--- config.mk ---
export PLATFORM = asap7
export DESIGN_NAME = monster_motion_flat
export DESIGN_NICKNAME = d
export VERILOG_FILES = /design/src/rtl/monster_pkg.sv /design/src/rtl/monster_motion_if.sv /design/src/rtl/monster_motion_frame_tick_div.sv /design/src/rtl/monster_motion.sv /design/src/flat_wrapper.sv
export SDC_FILE = /design/constraint.sdc
export NUM_CORES = 1
export LEC_CHECK = 0
export BUFFER_PORTS_ARGS = -buffer_cell BUFx3_ASAP7_75t_R
export CAP_MARGIN = 20
export CELL_PAD_IN_SITES_DETAIL_PLACEMENT = 1
export CELL_PAD_IN_SITES_GLOBAL_PLACEMENT = 1
export CORE_AREA = 1.2 1.2 10.2 12.6
export CORNER = BC
export DETAILED_ROUTE_END_ITERATION = 8
export DIE_AREA = 0 0 11.4 13.8
export PLACE_DENSITY_LB_ADDON = 0.1
export SLEW_MARGIN = 5
export SYNTH_ARGS = -nofsm -noshare
export SYNTH_HDL_FRONTEND = slang
export SYNTH_SLANG_ARGS = --single-unit
--- constraint.sdc ---
# times in ps, capacitances in fF
create_clock -name frame_clk -period 270 [get_ports frame_clk]
set_clock_uncertainty 15 [all_clocks]
set_input_delay 40.5 -clock frame_clk [delete_from_list [all_inputs] [get_ports frame_clk]]
set_output_delay 40.5 -clock frame_clk [all_outputs]
set_load 1 [all_outputs]
--- src/rtl/monster_pkg.sv ---
// Shared types and default constants for the monster sprite controller.
// Also holds the bounded horizontal step used by the walk datapath.
package monster_pkg;

    typedef enum logic [1:0] {
        IDLE   = 2'd0,
        WALK   = 2'd1,
        SQUASH = 2'd2,
        DEAD   = 2'd3
    } monster_state_e;

    typedef enum logic [1:0] {
        TURN_NONE  = 2'b00,
        TURN_RIGHT = 2'b01,
        TURN_LEFT  = 2'b10
    } turn_e;

    localparam logic [9:0]  DEF_X_MIN          = 10'd32;
    localparam logic [9:0]  DEF_X_MAX          = 10'd600;
    localparam logic [9:0]  DEF_SPAWN_X        = 10'd320;
    localparam logic [9:0]  DEF_SPAWN_Y        = 10'd400;
    localparam logic [9:0]  DEF_STEP           = 10'd2;
    localparam int unsigned DEF_MOVE_DIV       = 2;
    localparam int unsigned DEF_DEATH_FRAMES   = 30;
    localparam int unsigned DEF_RESPAWN_FRAMES = 120;

    // 11-bit arithmetic so neither direction can wrap before clamping.
    function automatic logic [9:0] step_x(
        input logic [9:0] x,
        input logic       left,
        input logic [9:0] step,
        input logic [9:0] x_min,
        input logic [9:0] x_max
    );
        logic [10:0] sum;
        logic [9:0]  res;
        if (!left) begin
            sum = {1'b0, x} + {1'b0, step};
            res = (sum > {1'b0, x_max}) ? x_max : sum[9:0];
        end else begin
            sum = {1'b0, x_min} + {1'b0, step};
            res = ({1'b0, x} < sum) ? x_min : x - step;
        end
        return res;
    endfunction

endpackage

--- src/rtl/monster_motion_if.sv ---
// Control/status bundle between the game logic and the monster controller.
interface monster_motion_if;
    logic       start;
    logic       kill;
    logic       dir;
    logic [1:0] turn;
    logic [9:0] MonsterX;
    logic [9:0] MonsterY;
    logic       alive;
    logic       squash;
    logic       anim_frame;

    modport master (
        output start, kill, dir,
        input  turn, MonsterX, MonsterY, alive, squash, anim_frame
    );

    modport slave (
        input  start, kill, dir,
        output turn, MonsterX, MonsterY, alive, squash, anim_frame
    );
endinterface

--- src/rtl/monster_motion_frame_tick_div.sv ---
// Modulo-DIV frame counter; tick is high on the frame where the count wraps.
module frame_tick_div #(
    parameter int unsigned DIV = 2
) (
    input  logic clk,
    input  logic rst,
    input  logic clear,
    input  logic en,
    output logic tick
);
    localparam logic [3:0] LAST = 4'(DIV - 1);

    logic [3:0] cnt;

    assign tick = en && (cnt == LAST);

    always_ff @(posedge clk or posedge rst) begin
        if (rst)        cnt <= '0;
        else if (clear) cnt <= '0;
        else if (en)    cnt <= tick ? '0 : cnt + 4'd1;
    end
endmodule

--- src/rtl/monster_motion.sv ---
// Patrolling monster: spawn, walk between bounds, squash on stomp, respawn.
// All outputs are registered from the next-state/datapath values.
module monster_motion
    import monster_pkg::*;
#(
    parameter logic [9:0]  X_MIN          = DEF_X_MIN,
    parameter logic [9:0]  X_MAX          = DEF_X_MAX,
    parameter logic [9:0]  SPAWN_X        = DEF_SPAWN_X,
    parameter logic [9:0]  SPAWN_Y        = DEF_SPAWN_Y,
    parameter logic [9:0]  STEP           = DEF_STEP,
    parameter int unsigned MOVE_DIV       = DEF_MOVE_DIV,
    parameter int unsigned DEATH_FRAMES   = DEF_DEATH_FRAMES,
    parameter int unsigned RESPAWN_FRAMES = DEF_RESPAWN_FRAMES
) (
    input  logic             frame_clk,
    input  logic             Reset,
    monster_motion_if.slave  bus
);
    localparam logic [15:0] DEATH_LAST   = 16'(DEATH_FRAMES - 1);
    localparam logic [15:0] RESPAWN_LAST = 16'(RESPAWN_FRAMES - 1);

    monster_state_e state, state_next;
    turn_e          turn, turn_next;
    logic [9:0]     x, x_next, y, y_next;
    logic           alive, squash, anim, anim_next;
    logic [2:0]     anim_cnt, anim_cnt_next;
    logic [15:0]    timer, timer_next;
    logic           move_tick;

    frame_tick_div #(.DIV(MOVE_DIV)) u_move_div (
        .clk   (frame_clk),
        .rst   (Reset),
        .clear (state != WALK),
        .en    (state == WALK),
        .tick  (move_tick)
    );

    always_ff @(posedge frame_clk or posedge Reset) begin
        if (Reset) begin
            state    <= IDLE;
            x        <= SPAWN_X;
            y        <= SPAWN_Y;
            turn     <= TURN_NONE;
            alive    <= 1'b0;
            squash   <= 1'b0;
            anim     <= 1'b0;
            anim_cnt <= '0;
            timer    <= '0;
        end else begin
            state    <= state_next;
            x        <= x_next;
            y        <= y_next;
            turn     <= turn_next;
            alive    <= (state_next == WALK);
            squash   <= (state_next == SQUASH);
            anim     <= anim_next;
            anim_cnt <= anim_cnt_next;
            timer    <= timer_next;
        end
    end

    always_comb begin
        state_next = state;
        case (state)
            IDLE:    if (bus.start)            state_next = WALK;
            WALK:    if (bus.kill)             state_next = SQUASH;
            SQUASH:  if (timer == DEATH_LAST)   state_next = DEAD;
            DEAD:    if (timer == RESPAWN_LAST) state_next = WALK;
            default:                           state_next = IDLE;
        endcase
    end

    always_comb begin
        x_next        = x;
        y_next        = y;
        turn_next     = TURN_NONE;
        anim_next     = anim;
        anim_cnt_next = '0;
        timer_next    = '0;
        case (state)
            WALK: begin
                anim_cnt_next = anim_cnt + 3'd1;
                if (anim_cnt == 3'd7) anim_next = ~anim;
                // A stomp freezes position and suppresses the edge report.
                if (!bus.kill) begin
                    if (move_tick) x_next = step_x(x, bus.dir, STEP, X_MIN, X_MAX);
                    if (!bus.dir && x_next == X_MAX)     turn_next = TURN_RIGHT;
                    else if (bus.dir && x_next == X_MIN) turn_next = TURN_LEFT;
                end
            end
            SQUASH, DEAD: begin
                if (state_next == state) timer_next = timer + 16'd1;
            end
            default: ;
        endcase
        if (state != WALK && state_next == WALK) begin
            x_next    = SPAWN_X;
            y_next    = SPAWN_Y;
            anim_next = 1'b0;
        end
    end

    assign bus.turn       = turn;
    assign bus.MonsterX   = x;
    assign bus.MonsterY   = y;
    assign bus.alive      = alive;
    assign bus.squash     = squash;
    assign bus.anim_frame = anim;
endmodule

--- src/flat_wrapper.sv ---
// flat-port wrapper written by rule: the top's interface ports become plain ports
module monster_motion_flat import monster_pkg::*;
#(
    parameter logic [9:0]  X_MIN          = DEF_X_MIN,
    parameter logic [9:0]  X_MAX          = DEF_X_MAX,
    parameter logic [9:0]  SPAWN_X        = DEF_SPAWN_X,
    parameter logic [9:0]  SPAWN_Y        = DEF_SPAWN_Y,
    parameter logic [9:0]  STEP           = DEF_STEP,
    parameter int unsigned MOVE_DIV       = DEF_MOVE_DIV,
    parameter int unsigned DEATH_FRAMES   = DEF_DEATH_FRAMES,
    parameter int unsigned RESPAWN_FRAMES = DEF_RESPAWN_FRAMES
)
  (frame_clk, Reset, bus_start, bus_kill, bus_dir, bus_turn, bus_MonsterX, bus_MonsterY, bus_alive, bus_squash, bus_anim_frame);
  monster_motion_if bus_i ();
  input  logic frame_clk;
  input  logic Reset;
  input wire logic [$bits(bus_i.start)-1:0] bus_start;
  input wire logic [$bits(bus_i.kill)-1:0] bus_kill;
  input wire logic [$bits(bus_i.dir)-1:0] bus_dir;
  output wire logic [$bits(bus_i.turn)-1:0] bus_turn;
  output wire logic [$bits(bus_i.MonsterX)-1:0] bus_MonsterX;
  output wire logic [$bits(bus_i.MonsterY)-1:0] bus_MonsterY;
  output wire logic [$bits(bus_i.alive)-1:0] bus_alive;
  output wire logic [$bits(bus_i.squash)-1:0] bus_squash;
  output wire logic [$bits(bus_i.anim_frame)-1:0] bus_anim_frame;
  assign bus_i.start = bus_start;
  assign bus_i.kill = bus_kill;
  assign bus_i.dir = bus_dir;
  assign bus_turn = bus_i.turn;
  assign bus_MonsterX = bus_i.MonsterX;
  assign bus_MonsterY = bus_i.MonsterY;
  assign bus_alive = bus_i.alive;
  assign bus_squash = bus_i.squash;
  assign bus_anim_frame = bus_i.anim_frame;
  monster_motion #(.X_MIN(X_MIN), .X_MAX(X_MAX), .SPAWN_X(SPAWN_X), .SPAWN_Y(SPAWN_Y), .STEP(STEP), .MOVE_DIV(MOVE_DIV), .DEATH_FRAMES(DEATH_FRAMES), .RESPAWN_FRAMES(RESPAWN_FRAMES)) u_core (.frame_clk(frame_clk), .Reset(Reset), .bus(bus_i));
endmodule
; Word-level counts from Yosys, hierarchy flattened
; Cells that the tools add are included.
[op_classes]
n_addsub = 5
mul = 0
div_mod_pow = 0
n_lt_le_gt_ge = 2
eq_ne = 14
shifts = 0
muxes = 27
bitwise = 1
n_reduce_logical = 12
[ops]
columns = operator, n
row1 = 10-bit 2-to-1 mux, 9
row2 = 16-bit 2-to-1 mux, 2
row3 = 16-bit by 1-bit adder with 16-bit output (second input constant), 1
row4 = 16-bit by 5-bit == test with 1-bit output (second input constant), 1
row5 = 16-bit by 7-bit == test with 1-bit output (second input constant), 1
row6 = 2-bit 2-to-1 mux, 8
row7 = 4-bit 2-to-1 mux, 3
row8 = 10-bit by 2-bit adder with 11-bit output (second input constant), 1
row9 = 11-bit by 10-bit greater-than comparator with 1-bit output (second input constant), 1
row10 = 10-bit == test (second input constant), 1
row11 = 10-bit by 6-bit == test with 1-bit output (second input constant), 1
row12 = 10-bit by 6-bit less-than comparator with 1-bit output (second input constant), 1
row13 = 10-bit by 2-bit subtractor with 10-bit output (second input constant), 1
row14 = 2-bit case mux with 4 select lines, 1
row15 = 2-bit == test (second input constant), 3
row16 = 2-bit nonzero test, 3
row17 = 4-bit by 1-bit adder with 4-bit output (second input constant), 1
row18 = 2-bit by 1-bit == test with 1-bit output (second input constant), 2
row19 = 4-bit by 1-bit == test with 1-bit output (second input constant), 1
row20 = 1-bit logical AND, 4
row21 = 2-bit by 1-bit inequality test with 1-bit output (second input constant), 2
row22 = 2-bit AND reduction, 2
row23 = 3-bit by 1-bit adder with 3-bit output (second input constant), 1
row24 = 3-bit == test (second input constant), 1
row25 = 7 further kinds, 9
[word_totals]
register_bits = 40
latch_bits = 0
mem_bits_rw = 0
mem_bits_ro = 0
out_inout_bits = 25
wordCells = 70
n_memories = 0

; Depth between registers and ports, before layout
; Gate-level depths: netlist (run 1).
[logic_depth]
word_depth = 13
ltp_mapped = 10

; Hierarchy
; From an unflattened synthesis (run 1), not the netlist that was laid out.
[unflattened]
hier_cells = 286
hier_area_um2 = 38.389
[by_module_without_submodules]
columns = module, n_inst, cells_per_inst, area_per_inst_um2
row1 = monster_motion, 1, 261, 34.919
row2 = frame_tick_div, 1, 25, 3.470

; Least setup slack after synthesis (run 1)
; OpenSTA, ideal clock, no wires.
[synth_path]
path_type = reg2reg
startpoint = register u_core.timer[1]
endpoint = register u_core.timer[15]
arrival_time_ps = 261.7
required_time_ps = 240.4
path_slack_ps = -21.2
stages_incl_launch_ff = 8
n_path_buf = 0
path_cell_list = DFFASRHQNx1 -> OR5x1 -> OR5x1 -> OR3x1 -> OR3x1 -> OR3x1 -> XOR2x2 -> AND2x4
[synth_via]
elab_chain_cells = 6
elab_cells_between_ends = 9
classes_between = add/sub: 1 / eq/ne: 3 / mux: 5
[synth_rtl]
columns = element, line
row1 = start: declaration, monster_motion.sv:27  ; logic [15:0] timer, timer_next;
row2 = start signal: assignment, monster_motion.sv:58  ; timer <= timer_next;
row3 = 16-bit by 7-bit == test with 1-bit output / 16-bit by 5-bit == test with 1-bit output (equally long branches), "monster_motion.sv:68, monster_motion.sv:67"
row4 = "2-bit 2-to-1 mux, on equally long branches", "monster_motion.sv:68, monster_motion.sv:67"
row5 = 2-bit case mux with 4 select lines, monster_motion.sv:64  ; case (state)
row6 = 2-bit == test, monster_motion.sv:92  ; if (state_next == state) timer_next = timer + 16'd1;
row7 = 16-bit 2-to-1 mux *, monster_motion.sv:92
row8 = 16-bit 2-to-1 mux *, monster_motion.sv:80  ; case (state)
row9 = named net u_core.timer_next[15], monster_motion.sv:27
; The timed path passes the listed nets; every way through them passes the cells marked *.
; A chain may end at the register's enable or synchronous reset.

; Final worst setup path (run 1)
[layout_path]
startpoint = register u_core.x[2] (netlist: u_core.bus.MonsterX[2])
endpoint = register u_core.turn[1] (netlist: u_core.bus.turn[1])
[layout_via]
elab_chain_cells = 13
elab_cells_between_ends = 18
classes_between = add/sub: 2 / order compare: 2 / eq/ne: 2 / mux: 10 / reduce/logical: 2
[layout_rtl]
columns = element, line
row1 = start: declaration, monster_motion.sv:24  ; logic [9:0] x, x_next, y, y_next;
row2 = start signal: assignment, monster_motion.sv:51  ; x <= x_next;
row3 = 10-bit by 2-bit adder with 11-bit output, monster_pkg.sv:38  ; sum = {1'b0, x} + {1'b0, step};
row4 = 11-bit by 10-bit greater-than comparator with 1-bit output, monster_pkg.sv:39  ; res = (sum > {1'b0, x_max}) ? x_max : sum[9:0];
row5 = 10-bit 2-to-1 mux, monster_pkg.sv:39
row6 = 10-bit 2-to-1 mux, monster_pkg.sv:37  ; if (!left) begin
row7 = 10-bit 2-to-1 mux *, monster_motion.sv:86  ; if (move_tick) x_next = step_x(x, bus.dir, STEP, X_MIN, X_MAX);
row8 = 10-bit 2-to-1 mux *, monster_motion.sv:85  ; if (!bus.kill) begin
row9 = 10-bit 2-to-1 mux *, monster_motion.sv:80
row10 = 10-bit by 6-bit == test with 1-bit output, monster_motion.sv:88  ; else if (bus.dir && x_next == X_MIN) turn_next = TURN_LEFT;
row11 = 1-bit logical AND, monster_motion.sv:88
row12 = 2-bit 2-to-1 mux, monster_motion.sv:88
row13 = 2-bit 2-to-1 mux *, monster_motion.sv:87  ; if (!bus.dir && x_next == X_MAX) turn_next = TURN_RIGHT;
row14 = 2-bit 2-to-1 mux *, monster_motion.sv:85
row15 = 2-bit 2-to-1 mux *, monster_motion.sv:80
row16 = named net u_core.turn_next[1], monster_motion.sv:23  ; turn_e turn, turn_next;
row17 = end signal: assignment, monster_motion.sv:53  ; turn <= turn_next;
row18 = end: declaration, monster_motion.sv:23
; The timed path passes the listed nets; every way through them passes the cells marked *. The select of a mux whose other input is x is not followed.

==> results of run 1 <==
==> timing repair <==
| action | 4_1_cts | 5_1_grt |
|---|---|---|
| hold buffers | 1 | 0 |
| gates resized for setup | 0 | 2 |
| pin swaps | 2 | 11 |
| setup buffers | 5 | 8 |
| hold endpoints to repair | 1 | 0 |
| endpoints found under the setup margin | 2 | 5 |
| cloned | 0 | 0 |
==> through the flow <==
stage          hold WS (ps)  cell area (sq um)  setup TNS (ps)
2_1_floorplan          25.0               41.4           -13.4
3_3_place_gp           31.7               46.8           -3.45
3_5_place_dp           33.3               46.8           -4.79
4_1_cts               0.285               48.2               0
5_1_grt               0.861               49.1           -6.36
6_report             -0.835               49.1               0
==> path summary, 6_finish.rpt <==
| kind | startpoint | end | slack, ps |
|---|---|---|---|
| min reg2reg | u_core.bus.MonsterX[0] | u_core.bus.MonsterX[0] | 32 |
| min | Reset | u_core.timer[14] | -0.8 |
| min in group frame_clk | bus_kill | u_core.state[1] | 12 |
| max | u_core.bus.MonsterX[2] | u_core.bus.turn[1] | 3 |
| max in group asynchronous | Reset | u_core.bus.MonsterX[1] | 177 |
| max reg2reg | u_core.bus.MonsterX[2] | u_core.bus.turn[1] | 3 |
==> routing by layer <==
metal | vias up | track usage, %
M5 | 0 | 2.04
M3 | 95 | 16.0
M4 | 26 | 1.29
M1 | 1143 | -
M2 | 1694 | 13.8
M6 | 0 | 0
M7 | - | 0
==> power by group through the flow <==
stage	Sequential [uW]	Combinational, uW	Clock, uW
detailed placement	262	497	0
floorplan	250	386	0
finish	253	536	150
CTS	255	513	155
global route	257	562	160
global placement	261	498	0
==> worst max-delay path: stages, from the launching register on <==
cell and delay, ps:
DFFASRHQNx1 48, BUFx3 21, AND4x1 30, OA21x2 26, OA31x2 21, OA222x2 27
OR2x2 17, AND5x1 29, AND3x1 18
==> cell families (layout without fill, tap and decap cells) <==
kind of cell | count (synthesis) | in the layout | share of synthesized area, %
AOI/OAI and AO/OA | 59 | 59 | 19.1
xor gates and xnor gates | 11 | 11 | 4.49
buffers and inverters | 59 | 111 | 9.25
DFF | 40 | 40 | 38.6
other | 2 | 50 | 0.223
and+or+nand+nor | 118 | 118 | 28.3
==> cell usage in the layout (no fill, tap or decap), types with 2 or more instances in the layout <==
master	count
NOR2x1	7
NAND2x1	20
TIEHIx1	43
DFFASRHQNx1	40
AOI22x1	2
AND3x1	26
BUFx6f	4
OA21x2	4
AO21x1	15
TIELOx1	7
XNOR2x2	6
AO211x2	3
OAI21x1	7
OA222x2	2
INVx1	29
OR5x1	6
OA211x2	6
BUFx3	69
OAI22x1	6
BUFx4	5
AND5x1	5
OA31x2	2
OR2x2	12
AND2x2	15
XOR2x2	5
OR3x1	12
NOR3x1	2
AO221x1	3
OR4x1	3
BUFx2	2
AOI21x1	5
AND4x1	7
==> layout make-up <==
type,count,area share (%)
multi-input cells,188,41.8
clock inverters,1,0.148
repair buffers,74,13.6
inverters,29,2.58
clock buffers,7,1.66
flip-flops and latches,40,30.9
well taps,82,4.87
tie cells,50,4.45
==> sequential cells by signal (all words and copies together), names as in the netlist <==
signal and flops:
u_core.timer 16, u_core.bus.MonsterX 10, u_core.u_move_div.cnt 4, u_core.anim_cnt 3
u_core.bus.turn 2, u_core.state 2, u_core.bus.alive 1, u_core.bus.anim_frame 1
u_core.bus.squash 1
==> impl_metrics.yaml, run 1 <==
status:
  run_status: "finished with violations"
  violations: "negative hold slack"
finish:
  fin_nets: 393
  area_growth_pct: 25.2
  multi_input_area_sq_um: 20.6
  utilization_pct: 49.8
  fin_cells: 471
  fillers: 687
  drive_gt1_share_pct: 36.5
  diodes: 0
  area.sequential_sq_um: 15.2
logic_synthesis:
  ys_ff_latch: 40
  synth.distinct_cells: 37
  syn-instance-count: 289
  yosysMostFrequentCell: "DFFASRHQNx1"
  synth_top_area_cell: "DFFASRHQNx1"
  synth_ff_type: "DFFASRHQNx1"
  syn_area_per_cell_sq_um: 0.136
  yosys-top-cells-area: "DFFASRHQNx1 39%, AND3x1 5.8%, BUFx2 4.5%"
  ys_warn_count: 1
  synth_async_sr_flop_share_pct: 100
  yosysSeqAreaShare_pct: 38.6
  synthTopCellsByCount: "40 x DFFASRHQNx1, 29 x INVx1, 26 x AND3x1"
  syn_area_sq_um: 39.2
  synth_top_cell_area_share_pct: 38.6
detailed_routing:
  drt_iter0_drc: 60
  top_layer_used: "M5"
  wl_per_cell_um: 1.86
  via_count: 2958
  wl_m3_um: 497
  firstDrtPassIters: 4
  wl_m2_um: 318
  route.m4.wl_um: 35
  drc: 0
  wl_um: 876
  ant_nets: 0
  via_per_inst: 6.28
timing:
  fin_crit_ps: 267
  rsz0062_at_grt: "true"
  maxSlewViolCount: 0
  relSlewSlack_pct: 69.7
  period_share_pct: 99.0
  hold_viol: 1
  setup_slack_ps: 2.72
  clock.fmax_mhz: 3740
  tightest_slew_ps: 96.9
  setup_viol: 0
  hold_slack_ps: -0.835
grt:
  grt_max_degree: 16
  grt_pass1_vias: 2848
  grt-ovfl-total: 0
  grt_pass1_wl_um: 1420
  grtUsageTotal_pct: 6.90
die:
  ioPinCount: 30
  die_area_sq_um: 157
  rows: 41
  start_util_pct: 39.8
  core_sq_um: 98.6
  die_h_um: 13.8
  die_w_um: 11.4
power_and_ir_drop:
  intPower_uw: 556
  power.leakage_uw: 0.0289
  power_uw: 938
  combPwrFrac_pct: 57.1
  pwr-share-clk_pct: 15.9
  power.density_nw_per_um2: 19100
  seq_power_share_pct: 26.9
  p_sw_share_pct: 40.8
  peakVddDrop_v: 0.00605
  netSwitchingPower_uw: 383
clock_network:
  insertion_delay_ps: 42
  cts_sinks: 40
  clock_path_buffers: 2
  clkTransAtPathRegs_ps: 18
  root_buffer: "BUFx4"
  numCtsBuffers: 5
  cts_tree: "built"
  h-tree-depth: 2
critical_path:
  path_max_fanout: 6
  worstSetupEndpointType: "flip-flop"
  critPathLaunchType: "flip-flop"
  arrival_ps: 282
  critPathKind: "flip-flop to flip-flop"
  cp.required_ps: 285
  reg2reg_depth: 8
place:
  place.port_buffers: 19
  dp_slack_ps: -4.23
  post-dp-hpwl_um: 696
  gp_congestion: 0.571
  place_inst: 449
worst_hold_path:
  min_path_type: "input pin to asynchronous set/reset pin"
flow_run:
  cap_violations: 0
No activity file was read; power rests on OpenSTA's default activity.
==> inputs of run 2 (changes only) <==
--- a/config.mk
+++ b/config.mk
@@ -11,9 +11,11 @@
 export CELL_PAD_IN_SITES_GLOBAL_PLACEMENT = 1
 export CORE_AREA = 1.2 1.2 10.2 12.6
 export CORNER = BC
+export CTS_BUF_LIST = BUFx16f_ASAP7_75t_R
 export DETAILED_ROUTE_END_ITERATION = 8
 export DIE_AREA = 0 0 11.4 13.8
 export PLACE_DENSITY_LB_ADDON = 0.1
+export SKIP_CTS_REPAIR_TIMING = 1
 export SLEW_MARGIN = 5
 export SYNTH_ARGS = -nofsm -noshare
 export SYNTH_HDL_FRONTEND = slang
==> impl_metrics.yaml, run 2 (synthesis gave the netlist of run 1 again) <==
critical_path:
  rr_startpoint: "u_core.bus.MonsterX[4]"
  critPathLaunchType: "flip-flop"
  worstSetupEndpointType: "flip-flop"
  path_max_fanout: 4
  cp.required_ps: 273
  crit_start: "u_core.bus.MonsterX[4]"
  reg2reg_slack_ps: -1
  critPathKind: "flip-flop to flip-flop"
  arrival_ps: 274
grt:
  grt_max_degree: 16
  grt_pass1_wl_um: 1410
  grt_pass1_vias: 2819
  grtUsageTotal_pct: 6.78
  grt-ovfl-total: 0
clock_network:
  insertion_delay_ps: 33
  numCtsBuffers: 5
  cts_tree: "built"
  clock_path_buffers: 2
  h-tree-depth: 2
  cts_sinks: 40
  clkTransAtPathRegs_ps: 9
  root_buffer: "BUFx16f"
detailed_routing:
  route.m4.wl_um: 37
  via_per_inst: 6.32
  wl_per_cell_um: 1.85
  drt_iter0_drc: 41
  wl_m3_um: 488
  drc: 0
  firstDrtPassIters: 2
  wl_um: 861
  ant_nets: 0
  wl_m2_um: 311
  via_count: 2938
timing:
  clock.fmax_mhz: 3690
  maxSlewViolCount: 0
  rsz0062_at_grt: "true"
  period_share_pct: 100
  relSlewSlack_pct: 70.1
  tightest_slew_ps: 95.8
  setup_viol: 1
  setup_slack_ps: -1.21
  fin_crit_ps: 271
  hold_viol: 0
power_and_ir_drop:
  power.leakage_uw: 0.0294
  intPower_uw: 642
  netSwitchingPower_uw: 397
  peakVddDrop_v: 0.00764
  pwr-share-clk_pct: 25.4
  seq_power_share_pct: 24.8
  power_uw: 1040
  combPwrFrac_pct: 49.9
  power.density_nw_per_um2: 21000
  p_sw_share_pct: 38.2
finish:
  fin_nets: 387
  area_growth_pct: 26.2
  layout_commonest_cell: "BUFx3"
  mostFrequentLayoutCells: "64 x BUFx3, 43 x TIEHIx1, 40 x DFFASRHQNx1, 30 x INVx1, 26 x AND3x1"
  drive_gt1_share_pct: 35.2
  largest_reg_flops: 16
  regMostFlops: "u_core.timer"
  diodes: 0
die:
  ioPinCount: 30
  start_util_pct: 39.8
  core_sq_um: 98.6
  die_area_sq_um: 157
  die_h_um: 13.8
  die_w_um: 11.4
  rows: 41
status:
  run_status: "finished with violations"
  violations: "negative setup slack"
place:
  post-dp-hpwl_um: 696
  dp_slack_ps: -4.23
  gp_congestion: 0.571
  place.port_buffers: 19
flow_run:
  cap_violations: 0
worst_hold_path:
  min_path_type: "input pin to asynchronous set/reset pin"
-- run 2: cell count changes in the layout (fill, tap and decap cells not counted), sizes merged --
cell,before,now
BUF,81,73
INV,30,32
-- run 2: through the flow --
| stage | instances | utilization [%] | TNS, ps | hold WS [ps] | cell area (sq um) |
|---|---|---|---|---|---|
| after detailed placement | 449 | 47.5 | -4.79 | 33.3 | 46.8 |
| after global placement | 449 | 47.5 | -3.45 | 31.7 | 46.8 |
| final | 465 | 50.2 | -1.21 | 11.9 | 49.5 |
| after floorplan | 337 | - | -13.4 | 25.0 | 41.4 |
| after global routing | 465 | 50.2 | -9.99 | 12.6 | 49.5 |
| after CTS | 457 | 49.3 | -11.8 | 12.5 | 48.6 |
-- run 2: worst max-delay path: stages (launching register included) --
cell	delay, ps
DFFASRHQNx1	48
BUFx3	21
OR2x2	19
OR5x1	44
NAND3x1	19
OA222x2	29
OR2x2	16
AND5x1	29
AND3x1	18
-- run 2: cell type report --
class	count	area (sq um)
Fill cell	679	49.1
Clock inverter	3	0.175
Sequential cell	40	15.2
Inverter	29	1.27
Tap cell	82	2.39
Tie cell	50	2.19
Multi-Input combinational cell	188	20.6
Timing Repair Buffer	68	6.18
Clock buffer	5	1.60
-- run 2: final timing paths --
| check | to | cells past startpoint |
|---|---|---|
| setup reg to reg | u_core.bus.turn[1] | 8 |
| hold reg to reg | u_core.bus.MonsterX[0] | 1 |
| hold / removal | u_core.timer[14] | 2 |
| min in group frame_clk | u_core.state[1] | 3 |
| setup / recovery | u_core.bus.turn[1] | 8 |
| max in group asynchronous | u_core.bus.MonsterX[4] | 3 |
-- run 2: metal layers --
metal,global-route usage [%],share of wire [%]
M2,13.7,36
M3,15.9,57
M4,1.29,4.3
M5,1.58,2.7
M6,0,0
M7,0,0
-- run 2: power groups by stage --
stage	clock network, uW	logic [uW]	registers [uW]
after CTS	269	499	259
after detailed placement	0	497	262
after floorplan	0	386	250
after global placement	0	498	261
after global routing	275	544	262
final	264	518	257
==> inputs of run 3 (changes only) <==
--- a/config.mk
+++ b/config.mk
@@ -11,9 +11,10 @@
 export CELL_PAD_IN_SITES_GLOBAL_PLACEMENT = 1
 export CORE_AREA = 1.2 1.2 10.2 12.6
 export CORNER = BC
-export CTS_BUF_LIST = BUFx16f_ASAP7_75t_R
+export CTS_BUF_LIST = BUFx8_ASAP7_75t_R
 export DETAILED_ROUTE_END_ITERATION = 8
 export DIE_AREA = 0 0 11.4 13.8
+export GPL_TIMING_DRIVEN = 1
 export PLACE_DENSITY_LB_ADDON = 0.1
 export SKIP_CTS_REPAIR_TIMING = 1
 export SLEW_MARGIN = 5
==> impl_metrics.yaml, run 3 (synthesis gave the netlist of run 1 again) <==
finish:
  utilization_pct: 49.6
  mostFrequentLayoutCells: "65 x BUFx3, 43 x TIEHIx1, 40 x DFFASRHQNx1, 30 x INVx1, 26 x AND3x1"
  fin_cells: 466
  largest_reg_flops: 16
  area_growth_pct: 24.6
  stdcell_area_sq_um: 48.9
  regMostFlops: "u_core.timer"
  diodes: 0
  fin_nets: 388
  drive_gt1_share_pct: 35.4
  layout_commonest_cell: "BUFx3"
power_and_ir_drop:
  power.leakage_uw: 0.0287
  peakVddDrop_v: 0.00713
  power.density_nw_per_um2: 19300
timing:
  rsz0062_at_grt: "true"
  tightest_slew_ps: 95.8
  maxSlewViolCount: 0
  setup_viol: 1
  relSlewSlack_pct: 70.1
  hold_slack_ps: 6.26
  clock.fmax_mhz: 3700
  period_share_pct: 100
  fin_crit_ps: 270
  hold_viol: 0
  setup_slack_ps: -0.259
worst_hold_path:
  min_path_type: "input pin to asynchronous set/reset pin"
clock_network:
  numCtsBuffers: 5
  cts_tree: "built"
  insertion_delay_ps: 37
  h-tree-depth: 2
  clock_path_buffers: 2
  root_buffer: "BUFx8"
  clkTransAtPathRegs_ps: 12
  cts_sinks: 40
detailed_routing:
  ant_nets: 0
  drt_iter0_drc: 41
  wl_per_cell_um: 1.87
  via_per_inst: 6.30
  wl_um: 871
  via_count: 2935
  drc: 0
  firstDrtPassIters: 2
grt:
  grt_pass1_wl_um: 1420
  grt_pass1_vias: 2813
  grtUsageTotal_pct: 6.89
  grt-ovfl-total: 0
  grt_max_degree: 16
die:
  rows: 41
  core_sq_um: 98.6
  die_w_um: 11.4
  die_area_sq_um: 157
  ioPinCount: 30
  die_h_um: 13.8
  start_util_pct: 39.8
place:
  gp_congestion: 0.571
  post-dp-hpwl_um: 696
  placed_area_sq_um: 46.8
  place.port_buffers: 19
  place_inst: 449
status:
  violations: "negative setup slack"
  run_status: "finished with violations"
critical_path:
  path_max_fanout: 6
  critPathKind: "flip-flop to flip-flop"
  worstSetupEndpointType: "flip-flop"
  slowest_stage: "DFFASRHQNx1"
  reg2reg_slack_ps: -0.3
  path_cells: "BUFx3 > AND4x1 > OA21x2 > OA31x2 > OA222x2 > OR2x2 > AND5x1 > AND3x1"
  max_stage_delay_ps: 53
  arrival_ps: 279
  critPathLaunchType: "flip-flop"
  cp.required_ps: 278
flow_run:
  cap_violations: 0
-- run 3: changes by cell type in the layout (fill, tap and decap cells not counted), sizes merged --
cell and change:
BUF +1
-- run 3: cell type report --
type | count | area, sq um
fillers | 695 | 49.7
multi-input cells | 188 | 20.6
flip-flops and latches | 40 | 15.2
repair buffers | 69 | 6.27
well taps | 82 | 2.39
tie cells | 50 | 2.19
inverters | 29 | 1.27
clock buffers | 5 | 0.875
clock inverters | 3 | 0.175
-- run 3: through the flow --
stage | setup WS [ps] | power (uW) | setup TNS (ps)
floorplan | -13.4 | 635 | -13.4
global placement | -3.35 | 759 | -3.45
detailed placement | -4.23 | 759 | -4.79
CTS | -6.08 | 928 | -8.99
global route | -4.19 | 984 | -7.95
finish | -0.259 | 944 | -0.259
-- run 3: path summary, 6_finish.rpt --
kind,start,end,cells past startpoint
setup / recovery,u_core.bus.MonsterX[1],u_core.bus.turn[1],8
min in group frame_clk,bus_kill,u_core.state[1],3
max in group asynchronous,Reset,u_core.bus.MonsterX[1],3
setup reg to reg,u_core.bus.MonsterX[1],u_core.bus.turn[1],8
hold / removal,Reset,u_core.timer[14],2
hold reg to reg,u_core.bus.MonsterX[0],u_core.bus.MonsterX[0],1
-- run 3: per-layer routing --
metal	vias to the layer above	track usage, %	routed length (um)
M7	-	0	0
M4	28	1.29	37
M3	100	16.0	492
M5	0	1.97	26
M2	1674	13.8	315
M6	0	0	0
M1	1133	-	-
-- run 3: critical path: cells and delay by family, from the launching register on --
family / cells / cell delay [ps]
AND/OR/NAND/NOR: 4 / 91
AO/OA/AOI/OAI: 3 / 75
flip-flops: 1 / 53
buffers and inverters: 1 / 21
-- run 3: power by group --
group / total (uW) / leakage [uW] / switching (uW) / internal, uW
logic: 522 / 0.0236 / 264 / 258
registers: 256 / 0.00418 / 42.2 / 214
clock network: 165 / 0.000859 / 77.5 / 87.8
